### src/rtl/rpn_sequencer.sv
// rpn_sequencer: token-level controller for the RPN operand stack.
// Accepts number/operator tokens on a valid/ready handshake, validates them
// against the stack occupancy, runs the ALU and issues one stack strobe per
// cycle. The stack itself lives outside this block.
// Optional feature: define RPN_DIV_EN to build the unsigned divider (opcode 9).
module rpn_sequencer #(
  parameter int DW    = 32,
  parameter int CNT_W = 6
) (
  input  logic             clk,
  input  logic             rst,
  input  logic             tok_valid,
  output logic             tok_ready,
  input  logic             tok_is_op,
  input  logic [3:0]       tok_op,
  input  logic [DW-1:0]    tok_data,
  output logic             stk_push,
  output logic             stk_pop,
  output logic [DW-1:0]    stk_wdata,
  input  logic [DW-1:0]    stk_top,
  input  logic [DW-1:0]    stk_next,
  input  logic [CNT_W-1:0] stk_cnt,
  input  logic             stk_full,
  input  logic             stk_empty,
  output logic             res_valid,
  output logic [DW-1:0]    res_data,
  output logic             busy,
  output logic             err,
  output logic [2:0]       err_code,
  input  logic             err_clr
);

  typedef enum logic [3:0] {
    S_IDLE, S_CHECK, S_LATCH, S_POP_A, S_POP_B, S_PUSH, S_CLR, S_DONE, S_ERR
  } state_t;

  localparam logic [3:0] OP_ADD  = 4'd0;
  localparam logic [3:0] OP_SUB  = 4'd1;
  localparam logic [3:0] OP_MUL  = 4'd2;
  localparam logic [3:0] OP_AND  = 4'd3;
  localparam logic [3:0] OP_OR   = 4'd4;
  localparam logic [3:0] OP_XOR  = 4'd5;
  localparam logic [3:0] OP_NEG  = 4'd6;
  localparam logic [3:0] OP_DUP  = 4'd7;
  localparam logic [3:0] OP_DROP = 4'd8;
  localparam logic [3:0] OP_DIV  = 4'd9;
  localparam logic [3:0] OP_CLR  = 4'd10;

  localparam logic [2:0] ERR_NONE = 3'd0;
  localparam logic [2:0] ERR_UNF  = 3'd1;
  localparam logic [2:0] ERR_OVF  = 3'd2;
  localparam logic [2:0] ERR_ILL  = 3'd3;
  localparam logic [2:0] ERR_DIV0 = 3'd4;

`ifdef RPN_DIV_EN
  localparam bit DIV_BUILT = 1'b1;
`else
  localparam bit DIV_BUILT = 1'b0;
`endif

  state_t           state;
  logic             is_op_q;    // latched token kind
  logic [3:0]       op_q;       // latched opcode
  logic [DW-1:0]    val_q;      // value to push and to report as res_data
  logic             cnt_ge2_q;  // occupancy >= 2 seen in CHECK (DROP result)
  logic [CNT_W-1:0] clr_left;   // pops still owed by CLR
  logic [2:0]       chk_code;
  logic [DW-1:0]    alu_res;

  // Two-operand ops consume next and top and push one result.
  function automatic logic is_binary(input logic [3:0] op);
    return (op <= OP_XOR) || (DIV_BUILT && (op == OP_DIV));
  endfunction

  function automatic logic op_legal(input logic [3:0] op);
    return is_binary(op) || (op inside {OP_NEG, OP_DUP, OP_DROP, OP_CLR});
  endfunction

  // Token validation against the current stack occupancy (used in CHECK).
  always_comb begin
    // NOTE: every always_comb output gets a default first so no path leaves it unassigned (no latch).
    chk_code = ERR_NONE;
    if (!is_op_q) begin
      if (stk_full) chk_code = ERR_OVF;
    end else if (!op_legal(op_q)) begin
      chk_code = ERR_ILL;
    end else if (is_binary(op_q)) begin
      if (stk_cnt < CNT_W'(2)) chk_code = ERR_UNF;
    end else if (op_q != OP_CLR) begin
      if (stk_cnt == '0)                     chk_code = ERR_UNF;
      else if ((op_q == OP_DUP) && stk_full) chk_code = ERR_OVF;
    end
  end

  // ALU on the live stack outputs; its result is registered in LATCH.
  always_comb begin
    alu_res = '0;
    unique case (op_q)
      OP_ADD:  alu_res = stk_next + stk_top;
      OP_SUB:  alu_res = stk_next - stk_top;
      OP_MUL:  alu_res = stk_next * stk_top;
      OP_AND:  alu_res = stk_next & stk_top;
      OP_OR:   alu_res = stk_next | stk_top;
      OP_XOR:  alu_res = stk_next ^ stk_top;
      OP_NEG:  alu_res = '0 - stk_top;
      OP_DUP:  alu_res = stk_top;
      OP_DROP: alu_res = cnt_ge2_q ? stk_next : '0;
`ifdef RPN_DIV_EN
      OP_DIV:  alu_res = (stk_top == '0) ? '0 : stk_next / stk_top;
`endif
      default: alu_res = '0;
    endcase
  end

  // Sequencer FSM with registered handshake, strobe and status outputs.
  always_ff @(posedge clk or negedge rst) begin
    if (!rst) begin
      state     <= S_IDLE;
      tok_ready <= 1'b1;
      busy      <= 1'b0;
      stk_push  <= 1'b0;
      stk_pop   <= 1'b0;
      stk_wdata <= '0;
      res_valid <= 1'b0;
      res_data  <= '0;
      err       <= 1'b0;
      err_code  <= ERR_NONE;
      is_op_q   <= 1'b0;
      op_q      <= '0;
      val_q     <= '0;
      cnt_ge2_q <= 1'b0;
      clr_left  <= '0;
    end else begin
      // NOTE: non-blocking assignments throughout, so every branch sees last cycle's state.
      stk_push  <= 1'b0;
      stk_pop   <= 1'b0;
      res_valid <= 1'b0;
      unique case (state)
        S_IDLE: begin
          if (tok_valid) begin
            is_op_q   <= tok_is_op;
            op_q      <= tok_op;
            val_q     <= tok_data;
            tok_ready <= 1'b0;
            busy      <= 1'b1;
            state     <= S_CHECK;
          end
        end
        S_CHECK: begin
          cnt_ge2_q <= (stk_cnt >= CNT_W'(2));
          if (chk_code != ERR_NONE) begin
            err      <= 1'b1;
            err_code <= chk_code;
            state    <= S_ERR;
          end else if (!is_op_q) begin
            stk_push  <= 1'b1;
            stk_wdata <= val_q;
            state     <= S_PUSH;
          end else if (op_q == OP_CLR) begin
            // Pop count is fixed here; the stack is not re-sampled between pops.
            val_q    <= '0;
            clr_left <= stk_empty ? '0 : stk_cnt;
            stk_pop  <= !stk_empty;
            state    <= S_CLR;
          end else begin
            state <= S_LATCH;
          end
        end
        S_LATCH: begin
          if ((op_q == OP_DIV) && (stk_top == '0)) begin
            err      <= 1'b1;
            err_code <= ERR_DIV0;
            state    <= S_ERR;
          end else begin
            val_q <= alu_res;
            if (op_q == OP_DUP) begin
              stk_push  <= 1'b1;
              stk_wdata <= alu_res;
              state     <= S_PUSH;
            end else begin
              stk_pop <= 1'b1;
              state   <= S_POP_A;
            end
          end
        end
        S_POP_A: begin
          if (is_binary(op_q)) begin
            stk_pop <= 1'b1;
            state   <= S_POP_B;
          end else if (op_q == OP_NEG) begin
            stk_push  <= 1'b1;
            stk_wdata <= val_q;
            state     <= S_PUSH;
          end else begin
            res_valid <= 1'b1;
            res_data  <= val_q;
            state     <= S_DONE;
          end
        end
        S_POP_B: begin
          stk_push  <= 1'b1;
          stk_wdata <= val_q;
          state     <= S_PUSH;
        end
        S_PUSH: begin
          res_valid <= 1'b1;
          res_data  <= val_q;
          state     <= S_DONE;
        end
        S_CLR: begin
          if (clr_left > CNT_W'(1)) begin
            clr_left <= clr_left - CNT_W'(1);
            stk_pop  <= 1'b1;
          end else begin
            clr_left  <= '0;
            res_valid <= 1'b1;
            res_data  <= '0;
            state     <= S_DONE;
          end
        end
        S_DONE: begin
          tok_ready <= 1'b1;
          busy      <= 1'b0;
          state     <= S_IDLE;
        end
        S_ERR: begin
          if (err_clr) begin
            err       <= 1'b0;
            err_code  <= ERR_NONE;
            tok_ready <= 1'b1;
            busy      <= 1'b0;
            state     <= S_IDLE;
          end
        end
        default: state <= S_IDLE;
      endcase
    end
  end

endmodule

### config.mk
export PLATFORM = asap7
export DESIGN_NAME = rpn_sequencer
export DESIGN_NICKNAME = d
export VERILOG_FILES = /design/src/rtl/rpn_sequencer.sv
export SDC_FILE = /design/constraint.sdc
export NUM_CORES = 2
export LEC_CHECK = 0
export ABC_AREA = 1
export CAP_MARGIN = 10
export CORE_MARGIN = 3
export CORE_UTILIZATION = 30
export CORNER = WC
export CTS_CLUSTER_SIZE = 20
export DETAILED_ROUTE_END_ITERATION = 8
export DONT_BUFFER_PORTS = 1
export HOLD_SLACK_MARGIN = 15.0
export PLACE_DENSITY = 0.56
export SETUP_SLACK_MARGIN = 30.0
export SYNTH_ARGS = -nofsm -noshare
export SYNTH_HDL_FRONTEND = slang
export SYNTH_SLANG_ARGS = --single-unit
### constraint.sdc
# times in ps, capacitances in fF
create_clock -name clk -period 1760 [get_ports clk]
set_input_delay 264 -clock clk [delete_from_list [all_inputs] [get_ports clk]]
set_output_delay 264 -clock clk [all_outputs]
set_load 0.5 [all_outputs]
==> impl_metrics.tcl <==
set metrics [dict create \
    clockBufferDepth 2 \
    cts_sinks 121 \
    grt_usage_pct 7.57 \
    yosysTopAreaCell "FAx1" \
    r2r_cells 21 \
    cts_root_buffer "BUFx8" \
    fp.dieW_microns 43.0 \
    fin_crit_ps 1565 \
    drive_gt1_share_pct 27.4 \
    htreeDepth 4 \
    critPathArrivalTime_ps 1632 \
    fin_skew_ps 9.56 \
    min_path_cells 1 \
    postCtsSetupRepairBufs 0 \
    routed_wl_mm 11.8 \
    timing.fmax_ghz 0.639 \
    multiInputGateArea_sq_um 307 \
    avgSynthCellArea_sq_um 0.107 \
    synth-seq-area-share_pct 11.2 \
    critPathMaxFanout 35 \
    final-hold-violation-count 0 \
    worstSkewPairLatency_ps 113 \
    slowest_delay_ps 137 \
    cp-end-kind "register" \
    start_kind "primary input" \
    start_util_pct 30.3 \
    drt_pre_antenna_iters 5 \
    fin_nets 4285 \
    syn_inst 3825 \
    fin_crit_sh_pct 88.9 \
    grt_max_degree 122 \
    status "finished clean" \
    max_slew_margin_pct 22.3 \
    n_antenna_cell 0 \
    m4_length_mm 1.64 \
    fin_tns_setup_ps 0 \
    critical-path-slowest-cell "FAx1" \
    synth-seq-cells 121 \
    grt_first_pass_wirelength_mm 17.4 \
    r2r_end "val_q[29]$_DFFE_PN0P_" \
    cts_tree "built" \
    synth_top_area_share_pct 19.8 \
    vias 30375 \
    core-area_sq_um 1360 \
    place_inst 4096 \
    required_ps 1827 \
    synth.cell_area_sq_um 411 \
    numPortBuffers 0 \
    tightest_slew_ps 249 \
    path_clk_slew_ps 18 \
    grt_overflow 0 \
    instances_no_fill 4128 \
    synthTopCellsByCount "946 x INVx1, 635 x AND2x2, 398 x FAx1" \
    drv_cap 0 \
    rsz0062_at_grt "false" \
    cpMostUsedCell "FAx1" \
    route.m3.wl_mm 5.44 \
    drv_slew 0 \
    min_from "res_data[18]$_DFFE_PN0P_" \
    die_height_microns 43.0 \
    r2r_setup_slack_ps 682 \
    drtIter0Drc 766 \
    ys_types 42 \
    ctsHoldBuffers 0 \
    dp_hpwl_mm 9.38 \
    ys.flop_type "DFFASRHQNx1" \
    ant_nets 0 \
    setup_viol 0 \
    regArea_sq_um 45.9 \
    wl_m2_mm 4.38 \
    cts_buffers 17 \
    drc_errors 0 \
    yosysMostFrequentCell "INVx1" \
    viasPerCell 7.36 \
    crit_type "primary input to register" \
    crit-reg2reg-launch "op_q[3]$_DFFE_PN0P_" \
    io-pin-count 186 \
    hold_class "register to register" \
    rows 136 \
    worstHoldEndpoint "res_data[18]$_DFFE_PN0P_" \
    gp_congestion 0.596 \
    synth_area_leaders "FAx1 20%, AND2x2 14%, DFFASRHQNx1 11%, INVx1 10%, XOR2x2 7.8%" \
    critPathLaunch "stk_top[3]" \
    first_global_vias 28243 \
    wire_per_inst_microns 2.85 \
    die_area_sq_um 1850 \
    synth-async-reset-ratio_pct 100 \
    ctsResizeCount 0 \
    fillCellCount 6705 \
    syn_to_final_growth_pct 2.09 \
    synth_warnings 1 \
]
[layout by cell type (no fill, tap or decap), types with 6 or more instances in the layout]
master,Yosys,layout
AND2x2,635,635
AND3x1,75,75
AND4x1,6,6
AND5x1,7,7
AO21x1,186,186
AO221x1,41,41
AO32x1,40,40
AOI21x1,163,163
AOI22x1,46,46
BUFx16f,0,16
BUFx2,197,18
DFFASRHQNx1,121,121
FAx1,398,398
INVx1,946,944
NAND2x1,159,159
NAND2x2,9,9
NAND3x1,12,12
NOR2x1,203,203
OA211x2,10,10
OA21x2,60,60
OAI21x1,154,154
OR2x2,9,9
OR3x1,52,52
TIEHIx1,1,121
XNOR2x2,44,44
XOR2x2,200,200
[cells by family (layout without fill, tap and decap cells)]
family / after synthesis / after routing / share of synthesized area (%)
compound gates: 714 / 714 / 19.5
flops: 121 / 121 / 11.2
simple gates: 1181 / 1181 / 25.8
fa+ha+maj: 402 / 402 / 19.9
other cells: 1 / 121 / 0.0106
xor+xnor: 244 / 244 / 9.52
buf+inv: 1162 / 1004 / 14.1
[critical path: cells and delay by family]
| kind | cells | cell delay, ps |
|---|---|---|
| AOI/OAI and AO/OA | 7 | 241 |
| buffers and inverters | 8 | 290 |
| and+or+nand+nor | 2 | 76 |
| adders and majority gates | 8 | 672 |
| xor gates and xnor gates | 1 | 54 |
[worst max path at each step]
stage          slack [ps]                   endpoint  depth (start not counted)
2_1_floorplan         136  stk_wdata[27]$_DFFE_PN0P_                         31
3_3_place_gp          141  stk_wdata[30]$_DFFE_PN0P_                         26
3_5_place_dp          131  stk_wdata[30]$_DFFE_PN0P_                         26
4_1_cts               239      val_q[30]$_DFFE_PN0P_                         26
5_1_grt               157  stk_wdata[30]$_DFFE_PN0P_                         26
6_report              195      val_q[30]$_DFFE_PN0P_                         26
[metrics by stage]
step	hold slack [ps]	utilization [%]	cell area [sq um]	worst slack (ps)
global route	84.4	30.9	420	157
global placement	81.9	30.3	412	141
finish	81.3	30.9	420	195
detailed placement	82.2	30.3	412	131
CTS	82.1	30.9	420	239
floorplan	79.0	-	416	136
[state kept, by name, summed over array words and instances (netlist names)]
name,flops
busy,1
clr_left,6
cnt_ge2_q,1
err,1
err_code,3
is_op_q,1
op_q,4
res_data,32
res_valid,1
state,4
stk_pop,1
stk_push,1
stk_wdata,32
tok_ready,1
val_q,32
[cell type report]
| cell class | count | area share [%] |
|---|---|---|
| multi-input cells | 2541 | 73.2 |
| tie cells | 121 | 1.26 |
| repair buffers | 22 | 0.403 |
| clock inverters | 12 | 0.493 |
| flip-flops and latches | 121 | 10.9 |
| clock buffers | 20 | 1.41 |
| well taps | 341 | 2.37 |
| inverters | 950 | 9.93 |
[per-layer routing]
metal	track usage (%)	up-vias	part of all wire, %
M6	0	0	0
M1	-	10451	-
M3	14.6	1972	46
M7	0	-	0
M5	1.26	0	2.6
M2	18.2	17833	37
M4	2.75	119	14
Power is left out: the tool's default activity adds up to more than one toggle a clock period on the data nets, which glitch-free logic cannot reach.
